--- config.mk ---
export PLATFORM = ihp-sg13g2
export DESIGN_NAME = ddr4_reset_n_seq_ctrl
export DESIGN_NICKNAME = d
export VERILOG_FILES = /design/src/rtl/ddr4_phy_pkg.sv /design/src/rtl/dly_line_stepper.sv /design/src/rtl/ddr4_reset_n_seq_ctrl.sv
export SDC_FILE = /design/constraint.sdc
export NUM_CORES = 1
export LEC_CHECK = 0
export BUFFER_PORTS_ARGS = -buffer_cell sg13g2_buf_2
export CORE_MARGIN = 20
export CORE_UTILIZATION = 62
export CTS_CLUSTER_SIZE = 7
export DETAILED_ROUTE_END_ITERATION = 10
export PLACE_DENSITY = 0.83
export SYNTH_ARGS = -nofsm -noshare
export SYNTH_HDL_FRONTEND = slang
export SYNTH_SLANG_ARGS = --single-unit
--- constraint.sdc ---
create_clock -name FAB_CLK -period 2.2 [get_ports FAB_CLK]
set_input_delay 0.11 -clock FAB_CLK [delete_from_list [all_inputs] [get_ports FAB_CLK]]
set_output_delay 0.11 -clock FAB_CLK [all_outputs]
set_load 0.005 [all_outputs]
--- src/rtl/ddr4_phy_pkg.sv ---
// Shared types and constants for the DDRPHY lane sequencers.
// Holds the sequencer state encodings, IOD nibble values and default JEDEC cycle counts.
package ddr4_phy_pkg;

    typedef enum logic [2:0] {
        ST_IDLE,
        ST_DLY_LOAD,
        ST_DLY_MOVE,
        ST_DLY_GAP,
        ST_RST_HOLD,
        ST_RST_REL,
        ST_CKE_ON
    } seq_state_t;

    typedef enum logic [1:0] {
        DS_IDLE,
        DS_LOAD,
        DS_MOVE,
        DS_GAP
    } dly_state_t;

    localparam logic [3:0] TX_NIBBLE_LOW   = 4'b0000;
    localparam logic [3:0] TX_NIBBLE_HIGH  = 4'b1111;
    localparam logic [3:0] OE_NIBBLE_DRIVE = 4'b1111;

    // 200 us and 500 us at a 200 MHz fabric clock.
    localparam int T_RESET_CYC_DEFAULT = 40000;
    localparam int T_CKE_CYC_DEFAULT   = 100000;
    localparam int DLY_W_DEFAULT       = 8;
    localparam int CNT_W_DEFAULT       = 17;

    function automatic logic [3:0] tx_nibble(input logic release_pin);
        return release_pin ? TX_NIBBLE_HIGH : TX_NIBBLE_LOW;
    endfunction

endpackage

--- src/rtl/dly_line_stepper.sv ---
// Delay-line LOAD/MOVE/GAP handshake: one LOAD, then MOVE pulses two cycles apart until the
// tap target is reached or the IOD reports out-of-range. Shared with the DQ/DQS lanes.
module dly_line_stepper
    import ddr4_phy_pkg::*;
#(
    parameter int DLY_W = DLY_W_DEFAULT
) (
    input  logic             i_clk,
    input  logic             i_rst,
    input  logic             i_start,
    input  logic [DLY_W-1:0] i_target,
    input  logic             i_dir,
    input  logic             i_out_of_range,
    output logic             o_load,
    output logic             o_move,
    output logic             o_dir,
    output logic             o_err,
    output logic             o_done
);

    dly_state_t       r_state;
    logic [DLY_W-1:0] r_target;
    logic [DLY_W-1:0] r_tap;
    logic             r_load;
    logic             r_move;
    logic             r_dir;
    logic             r_err;
    logic             w_done;

    // Combinational so the caller leaves its delay phase in the same cycle as this block.
    assign w_done = ((r_state == DS_LOAD) && (r_target == '0)) ||
                    ((r_state == DS_GAP) && (i_out_of_range || (r_tap == r_target)));

    always_ff @(posedge i_clk or posedge i_rst) begin
        if (i_rst) begin
            r_state  <= DS_IDLE;
            r_target <= '0;
            r_tap    <= '0;
            r_load   <= 1'b0;
            r_move   <= 1'b0;
            r_dir    <= 1'b0;
            r_err    <= 1'b0;
        end else begin
            r_load <= 1'b0;
            r_move <= 1'b0;
            case (r_state)
                DS_IDLE: begin
                    r_state <= DS_IDLE;
                end
                DS_LOAD: begin
                    if (r_target == '0) begin
                        r_state <= DS_IDLE;
                    end else begin
                        r_state <= DS_MOVE;
                        r_move  <= 1'b1;
                    end
                end
                DS_MOVE: begin
                    r_tap   <= r_tap + DLY_W'(1);
                    r_state <= DS_GAP;
                end
                DS_GAP: begin
                    if (i_out_of_range) begin
                        r_err   <= 1'b1;
                        r_state <= DS_IDLE;
                    end else if (r_tap == r_target) begin
                        r_state <= DS_IDLE;
                    end else begin
                        r_state <= DS_MOVE;
                        r_move  <= 1'b1;
                    end
                end
                default: begin
                    r_state <= DS_IDLE;
                end
            endcase
            // A start restarts the handshake from any state; the caller gates it.
            if (i_start) begin
                r_state  <= DS_LOAD;
                r_load   <= 1'b1;
                r_move   <= 1'b0;
                r_target <= i_target;
                r_dir    <= i_dir;
                r_err    <= 1'b0;
                r_tap    <= '0;
            end
        end
    end

    assign o_load = r_load;
    assign o_move = r_move;
    assign o_dir  = r_dir;
    assign o_err  = r_err;
    assign o_done = w_done;

endmodule

--- src/rtl/ddr4_reset_n_seq_ctrl.sv ---
// DDR4 RESET_N power-up sequencer: delay-line setup, RESET_N low for tRESET, release,
// then CKE_EN after tRESET_CKE. RESET_N is never tristated and all TX bits switch together.
module ddr4_reset_n_seq_ctrl
    import ddr4_phy_pkg::*;
#(
    parameter int T_RESET_CYC = T_RESET_CYC_DEFAULT,
    parameter int T_CKE_CYC   = T_CKE_CYC_DEFAULT,
    parameter int DLY_W       = DLY_W_DEFAULT,
    parameter int CNT_W       = CNT_W_DEFAULT
) (
    input  logic             FAB_CLK,
    input  logic             ARST,
    input  logic             START,
    input  logic [DLY_W-1:0] DLY_TARGET,
    input  logic             DLY_DIR,
    output logic [3:0]       TX_DATA_0,
    output logic [3:0]       OE_DATA_0,
    output logic             ODT_EN_0,
    output logic             DELAY_LINE_LOAD_0,
    output logic             DELAY_LINE_MOVE_0,
    output logic             DELAY_LINE_DIRECTION_0,
    input  logic             DELAY_LINE_OUT_OF_RANGE_0,
    output logic             CKE_EN,
    output logic             BUSY,
    output logic             DONE,
    output logic             DLY_ERR
);

    localparam logic [CNT_W-1:0] HOLD_LAST = CNT_W'(T_RESET_CYC - 1);
    localparam logic [CNT_W-1:0] CKE_LAST  = CNT_W'(T_CKE_CYC - 1);

    seq_state_t       r_state;
    logic [CNT_W-1:0] r_cnt;
    logic             r_tx_release;
    logic             r_cke_en;
    logic             r_busy;
    logic             r_done;
    logic             w_accept;
    logic             w_step_done;

    assign w_accept = START && ((r_state == ST_IDLE) || (r_state == ST_CKE_ON));

    dly_line_stepper #(
        .DLY_W (DLY_W)
    ) u_stepper (
        .i_clk          (FAB_CLK),
        .i_rst          (ARST),
        .i_start        (w_accept),
        .i_target       (DLY_TARGET),
        .i_dir          (DLY_DIR),
        .i_out_of_range (DELAY_LINE_OUT_OF_RANGE_0),
        .o_load         (DELAY_LINE_LOAD_0),
        .o_move         (DELAY_LINE_MOVE_0),
        .o_dir          (DELAY_LINE_DIRECTION_0),
        .o_err          (DLY_ERR),
        .o_done         (w_step_done)
    );

    always_ff @(posedge FAB_CLK or posedge ARST) begin
        if (ARST) begin
            r_state      <= ST_IDLE;
            r_cnt        <= '0;
            r_tx_release <= 1'b0;
            r_cke_en     <= 1'b0;
            r_busy       <= 1'b0;
            r_done       <= 1'b0;
        end else begin
            case (r_state)
                ST_IDLE, ST_CKE_ON: begin
                    if (w_accept) begin
                        // Restart from CKE_ON is a full re-reset: RESET_N goes low again.
                        r_state      <= ST_DLY_LOAD;
                        r_cnt        <= '0;
                        r_tx_release <= 1'b0;
                        r_cke_en     <= 1'b0;
                        r_done       <= 1'b0;
                        r_busy       <= 1'b1;
                    end
                end
                // The delay states shadow the stepper, which owns LOAD/MOVE timing.
                ST_DLY_LOAD: begin
                    r_cnt   <= '0;
                    r_state <= w_step_done ? ST_RST_HOLD : ST_DLY_MOVE;
                end
                ST_DLY_MOVE: begin
                    r_state <= ST_DLY_GAP;
                end
                ST_DLY_GAP: begin
                    r_cnt   <= '0;
                    r_state <= w_step_done ? ST_RST_HOLD : ST_DLY_MOVE;
                end
                ST_RST_HOLD: begin
                    if (r_cnt == HOLD_LAST) begin
                        r_state      <= ST_RST_REL;
                        r_cnt        <= '0;
                        r_tx_release <= 1'b1;
                    end else begin
                        r_cnt <= r_cnt + CNT_W'(1);
                    end
                end
                ST_RST_REL: begin
                    if (r_cnt == CKE_LAST) begin
                        r_state  <= ST_CKE_ON;
                        r_cnt    <= '0;
                        r_cke_en <= 1'b1;
                        r_done   <= 1'b1;
                        r_busy   <= 1'b0;
                    end else begin
                        r_cnt <= r_cnt + CNT_W'(1);
                    end
                end
                default: begin
                    r_state      <= ST_IDLE;
                    r_cnt        <= '0;
                    r_tx_release <= 1'b0;
                    r_cke_en     <= 1'b0;
                    r_busy       <= 1'b0;
                    r_done       <= 1'b0;
                end
            endcase
        end
    end

    assign TX_DATA_0 = tx_nibble(r_tx_release);
    assign OE_DATA_0 = OE_NIBBLE_DRIVE;
    assign ODT_EN_0  = 1'b0;
    assign CKE_EN    = r_cke_en;
    assign BUSY      = r_busy;
    assign DONE      = r_done;

endmodule

==> results of run 1 <==
[final cells by class]
type	count	area [um2]	area share
tie cells	5	36.29	0.007880
clock inverters	3	16.33	0.003546
flip-flops and latches	45	2205	0.4787
repair buffers	37	310.3	0.06738
clock buffers	9	130.6	0.02837
multi-input cells	174	1847	0.4011
inverters	11	59.88	0.01300
[flip-flops by register name, summed over array words and instances (netlist names)]
register,cells
r_state,3
u_stepper.r_state,2
u_stepper.o_move,1
u_stepper.o_err,1
DONE,1
u_stepper.r_target,8
u_stepper.o_load,1
r_tx_release,1
r_cnt,17
BUSY,1
u_stepper.o_dir,1
u_stepper.r_tap,8
[where the power goes]
part,internal [mW],switching (mW)
clock,0.154,0.177
sequential,1.22,0.0666
combinational,0.0996,0.0875
[worst paths after layout]
| path | from | to |
|---|---|---|
| max | r_state[0] | r_cnt[12] |
| min | DLY_TARGET[7] | u_stepper.r_target[7] |
| max reg2reg | r_state[0] | r_cnt[12] |
| min reg2reg | u_stepper.o_err | u_stepper.o_err |
| max in group asynchronous | ARST | u_stepper.o_load |
| min in group asynchronous | ARST | u_stepper.o_dir |
[cells in the mapped netlist]
| library cell | count |
|---|---|
| sg13g2_nand3_1 | 13 |
| sg13g2_tielo | 1 |
| sg13g2_a221oi_1 | 1 |
| sg13g2_tiehi | 1 |
| sg13g2_and4_1 | 1 |
| sg13g2_buf_2 | 5 |
| sg13g2_xnor2_1 | 6 |
| sg13g2_and2_1 | 2 |
| sg13g2_nand4_1 | 10 |
| sg13g2_nor2_2 | 1 |
| sg13g2_and3_1 | 2 |
| sg13g2_nand2_1 | 20 |
| sg13g2_nor2_1 | 24 |
| sg13g2_o21ai_1 | 16 |
| sg13g2_nor3_1 | 3 |
| sg13g2_nor2b_1 | 3 |
| sg13g2_nor4_2 | 2 |
| sg13g2_dfrbpq_1 | 45 |
| sg13g2_a22oi_1 | 6 |
| sg13g2_mux2_1 | 9 |
| sg13g2_nor3_2 | 1 |
| sg13g2_inv_1 | 11 |
| sg13g2_or2_1 | 1 |
| sg13g2_nor4_1 | 8 |
| sg13g2_nand2b_1 | 8 |
| sg13g2_a21o_1 | 5 |
| sg13g2_a21oi_1 | 10 |
| sg13g2_xor2_1 | 22 |
| sg13g2_buf_1 | 14 |
[critical path: stages, from the launching register on]
cell and delay, ps:
sg13g2_dfrbpq_1 190, sg13g2_buf_1 160, sg13g2_nor2_1 80, sg13g2_a22oi_1 200
sg13g2_buf_1 170, sg13g2_buf_1 190, sg13g2_nand4_1 150, sg13g2_xor2_1 130
sg13g2_nor2_1 60
[routing by layer]
metal / global-route usage / part of all wire / up-vias
Metal3: 0.1018 / 0.47 / 38
Metal2: 0.1621 / 0.50 / 827
Metal1: - / - / 949
Metal4: 0 / 0.030 / 0
Metal5: 0 / 0 / -
[cell families (layout without fill, tap and decap cells)]
| kind of cell | after synthesis | after routing | share of synthesized area |
|---|---|---|---|
| multiplexers | 9 | 9 | 0.03822 |
| other | 2 | 5 | 0.003397 |
| buffers and inverters | 30 | 60 | 0.04841 |
| XOR/XNOR | 28 | 28 | 0.09512 |
| AND/OR/NAND/NOR | 99 | 99 | 0.2102 |
| AO/OA/AOI/OAI | 38 | 38 | 0.08870 |
| flip-flops | 45 | 45 | 0.5160 |
[stage by stage]
stage	hold slack [ps]	area, um2
after CTS	62.39	4605
after floorplan	227.3	4295
after global routing	50.82	4605
after detailed placement	303.8	4458
after global placement	282.1	4458
final	69.80	4605
==> metrics.log, run 1 <==
INFO  metric nWellTaps = 0
INFO  metric final.period_utilization = 0.6579
INFO  metric pin_count = 29
INFO  metric fin_total_pwr = 1.801 mW
INFO  metric final.fill_count = 328
INFO  metric grt_start_max_net_pins = 9
INFO  metric synthesis.area_per_instance = 17.02 um2
INFO  metric irDropWorstVdd = 0.004100 V
INFO  metric count_of_placed_standard_cells_including_taps = 272
INFO  metric max_cap_violations = 0
INFO  metric grt_first_pass_wirelength = 11.21 mm
INFO  metric critical_path_peak_fanout = 8
INFO  metric power.leakage = 139.6 nW
INFO  metric cts_buffer_depth = 2
INFO  metric area_of_the_die = 0.01513 mm2
INFO  metric chipHeight = 123.0 um
INFO  metric drcViolationCount = 0
INFO  metric routed-wl-metal4 = 204 um
INFO  metric drt_iter0_drc = 76
INFO  metric chipWidth = 123.0 um
INFO  metric global_route.overflow_total = 0
INFO  metric mostFrequentLayoutCell = sg13g2_dfrbpq_1
INFO  metric port_buffers = 23
INFO  metric clock_period_minus_worst_slack = 1447 ps
INFO  metric hpwlAfterDp = 5.206 mm
INFO  metric cts_post_setup_buffers_inserted = 0
INFO  metric relative_slew_margins = 0.8746
INFO  metric status = complete, no violations
INFO  metric hold_path_depth = 2
INFO  metric synth_largest_type_area_fraction = 0.5160
INFO  metric number_of_different_library_cells_in_the_post_synthesis_netlist = 29
INFO  metric placementRows = 21
INFO  metric total_of_cells_resized_after_clock_tree_synthesis = 0
INFO  metric max_slew.worst_pin.slew = 314.5 ps
INFO  metric timing.critical_path.from_type = flop
INFO  metric layout-area-overhead-vs-synth = 7.771%
INFO  metric hp-class = in -> reg
INFO  metric timing.final.setup_violations = 0
INFO  metric fmax = 690.9 MHz
INFO  metric share_of_cells_above_drive_strength_1 = 0.1268
INFO  metric average_wire_per_standard_cell = 24.08 um
INFO  metric final.setup_skew = 6.020 ps
INFO  metric setup_total_negative_slack = 0 ps
INFO  metric post_drt_via_cell_ratio = 6.387
INFO  metric netlist_instances = 251
INFO  metric layout_common_cells = 45 x sg13g2_dfrbpq_1, 24 x sg13g2_nor2_1, 23 x sg13g2_buf_2
INFO  metric postLayoutSetupSlackWorst = 752.5 ps
INFO  metric core_area = 0.006554 mm2
INFO  metric start_util = 0.6520
INFO  metric library_cell_with_the_largest_summed_area_after_synthesis = sg13g2_dfrbpq_1
INFO  metric cts_tree = done
INFO  metric num-nets-final = 296
INFO  metric fanout_violations = 0
INFO  metric place_congestion = 0.5399
INFO  metric setup.worst_path.class = reg -> reg
INFO  metric grt_pass1_vias = 1857
INFO  metric synth.ff_latch_count = 45
INFO  metric n_antenna_cell = 0
INFO  metric antenna_violations_before_repair = 0
INFO  metric synth.top_cells.by_area = sg13g2_dfrbpq_1 52%, sg13g2_xor2_1 7.5%, sg13g2_nor2_1 4.1%
INFO  metric preCtsSetupSlack = 763.4 ps
INFO  metric final-hold-violation-count = 0
INFO  metric synth-seq-area-share = 0.5160
INFO  metric holdBufCountCts = 0
INFO  metric syn-cell-area = 0.004273 mm2
INFO  metric ant_nets = 0
INFO  metric routed-wl-metal3 = 3.201 mm
INFO  metric length_of_the_first_detailed_routing_pass_in_iterations = 4
INFO  metric h_tree_depth = 3
INFO  metric worst_r2r_path_depth = 8
INFO  metric worst_ep_arrival = 1560 ps
INFO  metric ys_warn_count = 1
INFO  metric metal2Wirelength = 3.434 mm
INFO  metric vias = 1814
INFO  metric cts_inserted_buffers = 9
INFO  metric fin_cells = 284
INFO  metric reg2reg_slack = 750 ps
INFO  metric worstSetupEndpointType = flop
INFO  metric route.final.wire_length = 6.839 mm
INFO  metric power-per-cell-area = 391.1 mW/mm2
INFO  metric required = 2310 ps
INFO  metric clock_latency = 230 ps
INFO  metric rsz_0062_raised_after_global_routing = false
INFO  metric clock_tree.root_cell = sg13g2_buf_4
INFO  metric grtUsageTotal = 0.06409
INFO  metric post_layout_util = 0.7027
INFO  metric path_clk_slew = 50 ps
INFO  metric numClockSinks = 45
INFO  metric report.final.slew_viol_count = 0
No activity file was read; power rests on OpenSTA's default activity.
==> run 2: changes to the inputs <==
--- a/config.mk
+++ b/config.mk
@@ -5,12 +5,13 @@
 export SDC_FILE = /design/constraint.sdc
 export NUM_CORES = 1
 export LEC_CHECK = 0
+export ABC_AREA = 1
 export BUFFER_PORTS_ARGS = -buffer_cell sg13g2_buf_2
 export CORE_MARGIN = 20
-export CORE_UTILIZATION = 62
+export CORE_UTILIZATION = 52
 export CTS_CLUSTER_SIZE = 7
 export DETAILED_ROUTE_END_ITERATION = 10
-export PLACE_DENSITY = 0.83
+export PLACE_DENSITY = 0.74
 export SYNTH_ARGS = -nofsm -noshare
 export SYNTH_HDL_FRONTEND = slang
 export SYNTH_SLANG_ARGS = --single-unit
==> constraint.sdc (replaced) <==
create_clock -name FAB_CLK -period 1.3 [get_ports FAB_CLK]
set_input_delay 0.065 -clock FAB_CLK [delete_from_list [all_inputs] [get_ports FAB_CLK]]
set_output_delay 0.065 -clock FAB_CLK [all_outputs]
set_load 0.005 [all_outputs]
==> run 2 against run 1 <==
  * Core utilization shrank 7.4 points
  * Register-to-register slack lost 690 ps
  * Clock skew grew 5.3 ps
  * Clock power grew 70%
  * Combinational power grew 110%
  * Count of clock-buffer cells in the layout is the same
  * Largest cell class unchanged
  * Largest power group unchanged
==> metrics.log, run 2 <==
INFO  metric placementRows = 23
INFO  metric worst_ep_arrival = 1350 ps
INFO  metric fmax = 808.2 MHz
INFO  metric vias = 2147
INFO  metric grt_start_max_net_pins = 9
INFO  metric fin_cells = 364
INFO  metric layout_common_cells = 57 x sg13g2_inv_1, 43 x sg13g2_dfrbpq_1, 41 x sg13g2_nand2_1
INFO  metric final.period_utilization = 0.9517
INFO  metric critPathSlowestCell = sg13g2_dfrbpq_2
INFO  metric number_of_different_library_cells_in_the_post_synthesis_netlist = 31
INFO  metric synth_largest_type_area_fraction = 0.5080
INFO  metric max_stage_delay = 200 ps
INFO  metric timing.hold.ws = 32.77 ps
INFO  metric chipWidth = 131.4 um
INFO  metric port_buffers = 23
INFO  metric share_of_cells_above_drive_strength_1 = 0.1566
INFO  metric length_of_the_first_detailed_routing_pass_in_iterations = 4
INFO  metric largest_register_ffs = 17
INFO  metric place_congestion = 0.5091
INFO  metric setup.worst_path.class = reg -> reg
INFO  metric count_of_placed_standard_cells_including_taps = 336
INFO  metric status = complete, no violations
INFO  metric num-nets-final = 376
INFO  metric hp-class = in -> reg
INFO  metric syn-cell-area = 0.004340 mm2
INFO  metric placement.cell_area = 0.004610 mm2
INFO  metric synth-seq-area-share = 0.5080
INFO  metric post_drt_via_cell_ratio = 5.898
INFO  metric grt_pass1_vias = 2120
INFO  metric critical_path_peak_fanout = 5
INFO  metric biggestRegsByFlops = r_cnt: 17 flops, u_stepper.r_tap: 8 flops, u_stepper.r_target: 8 flops
INFO  metric ys_warn_count = 1
INFO  metric hpwlAfterDp = 5.712 mm
INFO  metric final.setup_skew = 11.34 ps
INFO  metric required = 1410 ps
INFO  metric rsz_0062_raised_after_global_routing = true
INFO  metric yosysMostFrequentCell = sg13g2_inv_1
INFO  metric synth_top_cells_by_count = 54 x sg13g2_inv_1, 45 x sg13g2_dfrbpq_1, 42 x sg13g2_nand2_1
INFO  metric timing.final.setup_violations = 0
INFO  metric path_clk_slew = 40 ps
INFO  metric ant_nets = 0
INFO  metric grt_first_pass_wirelength = 11.91 mm
INFO  metric max_cap_violations = 0
INFO  metric clock_period_minus_worst_slack = 1237 ps
INFO  metric final-hold-violation-count = 0
INFO  metric layout-area-overhead-vs-synth = 14.26%
INFO  metric irDropWorstVdd = 0.008735 V
INFO  metric power.leakage = 205.5 nW
INFO  metric clock_tree.root_cell = sg13g2_buf_4
INFO  metric chipHeight = 131.4 um
INFO  metric core_area = 0.007887 mm2
INFO  metric pin_count = 29
INFO  metric synth.top_cells.by_area = sg13g2_dfrbpq_1 51%, sg13g2_nand2_1 7.0%, sg13g2_inv_1 6.8%
INFO  metric relative_slew_margins = 0.8904
INFO  metric nWellTaps = 0
INFO  metric clock_latency = 230 ps
INFO  metric numClockSinks = 45
INFO  metric h_tree_depth = 3
INFO  metric grtUsageTotal = 0.06070
INFO  metric power-per-cell-area = 626.2 mW/mm2
INFO  metric worstSetupEndpointType = flop
INFO  metric drcViolationCount = 0
INFO  metric cts_buffer_depth = 2
INFO  metric drt_iter0_drc = 78
INFO  metric start_util = 0.5503
INFO  metric report.final.slew_viol_count = 0
INFO  metric synth.ff_latch_count = 45
INFO  metric timing.critical_path.from_type = flop
INFO  metric registers.top_by_ff_count = r_cnt
INFO  metric cts_inserted_buffers = 9
INFO  metric cp_cell_sequence = nand3_1 > nor3_2 > nand3_1 > nor3_2 > buf_2 > nand2_2 > nor2_2 > nor2_1 > nor2_1
INFO  metric mostFrequentLayoutCell = sg13g2_inv_1
INFO  metric yosys_most_used_dff = sg13g2_dfrbpq_1
INFO  metric n_antenna_cell = 0
INFO  metric global_route.overflow_total = 0
INFO  metric post_layout_util = 0.6287
INFO  metric setup_total_negative_slack = 0 ps
INFO  metric netlist_instances = 305
INFO  metric final_cell_area = 0.004959 mm2
INFO  metric fanout_violations = 0
INFO  metric average_wire_per_standard_cell = 20.63 um
INFO  metric library_cell_with_the_largest_summed_area_after_synthesis = sg13g2_dfrbpq_1
INFO  metric route.final.wire_length = 7.510 mm
INFO  metric area_of_the_die = 0.01725 mm2
INFO  metric max_slew.worst_pin.slew = 274.9 ps
INFO  metric synthesis.area_per_instance = 14.23 um2
INFO  metric cts_tree = done
INFO  metric antenna_violations_before_repair = 0
## run 2: cell count changes after synthesis, sizes merged, moves of 3 or more
cell	delta
inv	+44
nand2	+24
xor2	-21
nor3	+20
nor2	+14
mux2	-7
nor4	-6
xnor2	-5
a21o	-4
a21oi	+4
buf	-4
a22oi	+3
nand4	-3
## run 2: critical path: cells and delay by family (launching register included)
family        cells  cell delay, ps
simple gates      8             800
flops             1             200
buf+inv           1             120
## run 2: worst paths after layout
check / start / endpoint / slack, ps / cells past startpoint
max: r_cnt[0] / r_cnt[12] / 60 / 9
min: DLY_TARGET[1] / u_stepper.r_target[1] / 30 / 2
max reg2reg: r_cnt[0] / r_cnt[12] / 60 / 9
min reg2reg: u_stepper.o_err / u_stepper.o_err / 300 / 2
max in group asynchronous: ARST / u_stepper.r_target[6] / 800 / 4
min in group asynchronous: ARST / r_cnt[8] / 130 / 2
## run 2: cell families after synthesis
kind of cell	count (synthesis)	share of synthesized area
flops	45	0.5080
other cells	2	0.003345
compound gates	39	0.08605
mux	2	0.008362
simple gates	145	0.2918
xor+xnor	2	0.006689
buf+inv	70	0.09574
## run 2: routing by layer
| layer | vias up | routed length, um | track usage | part of all wire |
|---|---|---|---|---|
| Metal1 | 1125 | - | - | - |
| Metal2 | 964 | 3464 | 0.1367 | 0.46 |
| Metal3 | 58 | 3694 | 0.1090 | 0.49 |
| Metal4 | 0 | 351 | 0 | 0.047 |
| Metal5 | - | 0 | 0 | 0 |
## run 2: power breakdown
part / internal, mW / total [mW] / switching [mW]
combinational: 0.171 / 0.401 / 0.230
clock: 0.261 / 0.562 / 0.300
sequential: 2.05 / 2.14 / 0.0945
## run 2: per-stage QoR
stage	setup slack, ps	power [mW]
after CTS	44.86	3.117
after global placement	108.9	2.538
after detailed placement	45.10	2.548
final	62.75	3.105
after floorplan	237.9	2.428
after global routing	-46.59	3.254
## run 2: area by class of cell
class                   count  area, um2
repair buffers             59      546.1
fillers                   423       2928
clock inverters             3      16.33
tie cells                   5      36.29
multi-input cells         188       1720
clock buffers               9      130.6
inverters                  55      301.2
flip-flops and latches     45       2208
## run 2: repair_timing
action                                  4_1_cts  5_1_grt
endpoints found under the hold margin         6        1
hold buffers                                  6        1
setup buffers                                 0        9
endpoints found under the setup margin        0       12
resized for setup                             0        5
==> run 3: changes to the inputs <==
--- a/config.mk
+++ b/config.mk
@@ -8,10 +8,10 @@
 export ABC_AREA = 1
 export BUFFER_PORTS_ARGS = -buffer_cell sg13g2_buf_2
 export CORE_MARGIN = 20
-export CORE_UTILIZATION = 52
+export CORE_UTILIZATION = 62
 export CTS_CLUSTER_SIZE = 7
 export DETAILED_ROUTE_END_ITERATION = 10
-export PLACE_DENSITY = 0.74
+export PLACE_DENSITY = 0.83
 export SYNTH_ARGS = -nofsm -noshare
 export SYNTH_HDL_FRONTEND = slang
 export SYNTH_SLANG_ARGS = --single-unit
==> constraint.sdc (replaced) <==
create_clock -name FAB_CLK -period 1.45 [get_ports FAB_CLK]
set_input_delay 0.0725 -clock FAB_CLK [delete_from_list [all_inputs] [get_ports FAB_CLK]]
set_output_delay 0.0725 -clock FAB_CLK [all_outputs]
set_load 0.005 [all_outputs]
==> run 3 against run 2 <==
  * Combinational power decreased by 11%
  * Register-to-register slack improved by 97 ps
  * Total power decreased by 11%
  * Die area decreased by 11%
  * Design area decreased by 3.2%
  * Wire length decreased by 5.0%
  * Worst setup slack improved by 97 ps
  * Count of clock-buffer cells in the layout unchanged
  * Sequential power decreased by 10%
  * Sequential share of layout area increased by 1.4 points
  * Critical path type unchanged
  * Largest power group unchanged
  * Highest routed layer unchanged
==> metrics.log, run 3 (synthesized netlist as in run 2, its figures left out) <==
INFO  metric report.final.slew_viol_count = 0
INFO  metric irDropWorstVdd = 0.006366 V
INFO  metric final_cell_area = 0.004799 mm2
INFO  metric route.final.wire_length = 7.134 mm
INFO  metric power-per-cell-area = 575.6 mW/mm2
INFO  metric critical_path_peak_fanout = 4
INFO  metric start_util = 0.6584
INFO  metric drcViolationCount = 0
INFO  metric post_drt_via_cell_ratio = 5.856
INFO  metric clock_latency = 230 ps
INFO  metric layout_common_cells = 57 x sg13g2_inv_1, 45 x sg13g2_dfrbpq_1, 42 x sg13g2_nand2_1
INFO  metric max_cap_violations = 0
INFO  metric placement.cell_area = 0.004587 mm2
INFO  metric clock_tree.root_cell = sg13g2_buf_4
INFO  metric min_from = DLY_TARGET[4]
INFO  metric fin_cells = 347
INFO  metric h_tree_depth = 3
INFO  metric antenna_violations_before_repair = 0
INFO  metric vias = 2032
INFO  metric reg2reg_to = r_state[1]
INFO  metric place_congestion = 0.4901
INFO  metric n_antenna_cell = 0
INFO  metric fanout_violations = 0
INFO  metric r2r_start = r_cnt[0]
INFO  metric global_route.overflow_total = 0
INFO  metric timing.final.setup_violations = 0
INFO  metric rsz_0062_raised_after_global_routing = false
INFO  metric setup_total_negative_slack = 0 ps
INFO  metric biggestRegsByFlops = r_cnt: 17 flops, u_stepper.r_tap: 8 flops, u_stepper.r_target: 8 flops
INFO  metric hp-class = in -> reg
INFO  metric final.fill_count = 305
INFO  metric pin_count = 29
INFO  metric grtUsageTotal = 0.06782
INFO  metric grt_pass1_vias = 1924
INFO  metric registers.top_by_ff_count = r_cnt
INFO  metric ff_latch_area = 0.002205 mm2
INFO  metric power.leakage = 137.6 nW
INFO  metric min_delay_worst_endpoint = u_stepper.r_target[4]
INFO  metric chipHeight = 123.7 um
INFO  metric relative_slew_margins = 0.8887
INFO  metric multiInputGateArea = 0.001706 mm2
INFO  metric numClockSinks = 45
INFO  metric required = 1570 ps
INFO  metric average_wire_per_standard_cell = 20.56 um
INFO  metric grt_start_max_net_pins = 9
INFO  metric status = complete, no violations
INFO  metric final.setup_skew = 4.461 ps
INFO  metric area_of_the_die = 0.01529 mm2
INFO  metric fmax = 775.0 MHz
INFO  metric drt_iter0_drc = 139
INFO  metric chipWidth = 123.7 um
INFO  metric final-hold-violation-count = 0
INFO  metric worst_r2r_path_depth = 9
INFO  metric cts_buffer_depth = 2
INFO  metric core_area = 0.006592 mm2
INFO  metric cts_inserted_buffers = 9
INFO  metric count_of_placed_standard_cells_including_taps = 331
INFO  metric ant_nets = 0
INFO  metric final.period_utilization = 0.8899
INFO  metric layout-area-overhead-vs-synth = 10.58%
INFO  metric mostFrequentLayoutCell = sg13g2_inv_1
INFO  metric max_slew.worst_pin.slew = 279.1 ps
INFO  metric timing.critical_path.from_type = flop
INFO  metric port_buffers = 23
INFO  metric placementRows = 21
INFO  metric clock_period_minus_worst_slack = 1290 ps
INFO  metric worst_ep_arrival = 1410 ps
INFO  metric share_of_cells_above_drive_strength_1 = 0.1412
INFO  metric path_clk_slew = 50 ps
INFO  metric length_of_the_first_detailed_routing_pass_in_iterations = 4
INFO  metric hpwlAfterDp = 5.683 mm
INFO  metric reg2reg_slack = 160 ps
INFO  metric nWellTaps = 0
INFO  metric setup.worst_path.class = reg -> reg
INFO  metric hold_path_depth = 3
INFO  metric worstSetupEndpointType = flop
INFO  metric largest_register_ffs = 17
INFO  metric num-nets-final = 359
INFO  metric cts_tree = done
INFO  metric grt_first_pass_wirelength = 11.64 mm
## run 3: changes by cell type in the layout (fill, tap and decap cells not counted), moves of 2 or more
cell,change
sg13g2_buf_1,-11
sg13g2_buf_2,-4
sg13g2_dfrbpq_1,+2
sg13g2_dfrbpq_2,-2
sg13g2_dlygate4sd3_1,-3
## run 3: worst max-delay path, stage by stage, from the launching register on
cell	delay, ps
sg13g2_dfrbpq_1	220
sg13g2_nand2_1	90
sg13g2_nor3_1	240
sg13g2_nand3_1	200
sg13g2_nand2_1	110
sg13g2_nand2_1	90
sg13g2_nor2_2	80
sg13g2_nor2_1	50
sg13g2_nor2_1	60
sg13g2_nor2_1	40
## run 3: worst max-delay path by stage
stage / from / cells past startpoint / slack (ps) / endpoint
4_1_cts: r_cnt[0] / 9 / 170 / r_state[1]
2_1_floorplan: ARST / 1 / 380 / BUSY
5_1_grt: r_cnt[1] / 9 / 30 / r_state[1]
3_5_place_dp: r_cnt[0] / 9 / 180 / r_state[1]
3_3_place_gp: r_cnt[0] / 9 / 230 / r_state[2]
6_report: r_cnt[0] / 9 / 160 / r_state[1]
## run 3: report_power, final
group          switching, mW  internal [mW]  total [mW]
registers             0.0794           1.84        1.92
logic                  0.207          0.148       0.355
clock network          0.257          0.234       0.491
total                  0.544           2.22        2.76
## run 3: routing by layer
metal   global-route usage  wire length (um)  share of wire
Metal2              0.1903              4052           0.57
Metal3             0.09345              2702           0.38
Metal4                   0               379          0.053
Metal5                   0                 0              0
## run 3: area by class of cell
type,count,share of cell area
Sequential cell,45,0.4594
Timing Repair Buffer,42,0.08431
Multi-Input combinational cell,188,0.3554
Inverter,55,0.06276
Tie cell,5,0.007561
Clock inverter,3,0.003403
Clock buffer,9,0.02722
## run 3: timing repair
action	CTS	global route
setup buffers	0	0
hold endpoints to repair	2	2
gates resized for setup	0	0
hold buffers	2	2
## run 3: stage by stage
step / hold slack (ps) / power (mW) / setup slack [ps] / utilization
after floorplan: 171.9 / 2.177 / 384.1 / -
after global placement: 237.2 / 2.264 / 233.2 / 0.6958
after detailed placement: 241.8 / 2.280 / 177.0 / 0.6958
after CTS: 1.530 / 2.775 / 168.3 / 0.7231
after global routing: 1.013 / 2.888 / 32.24 / 0.7280
final: 16.08 / 2.762 / 159.7 / 0.7280
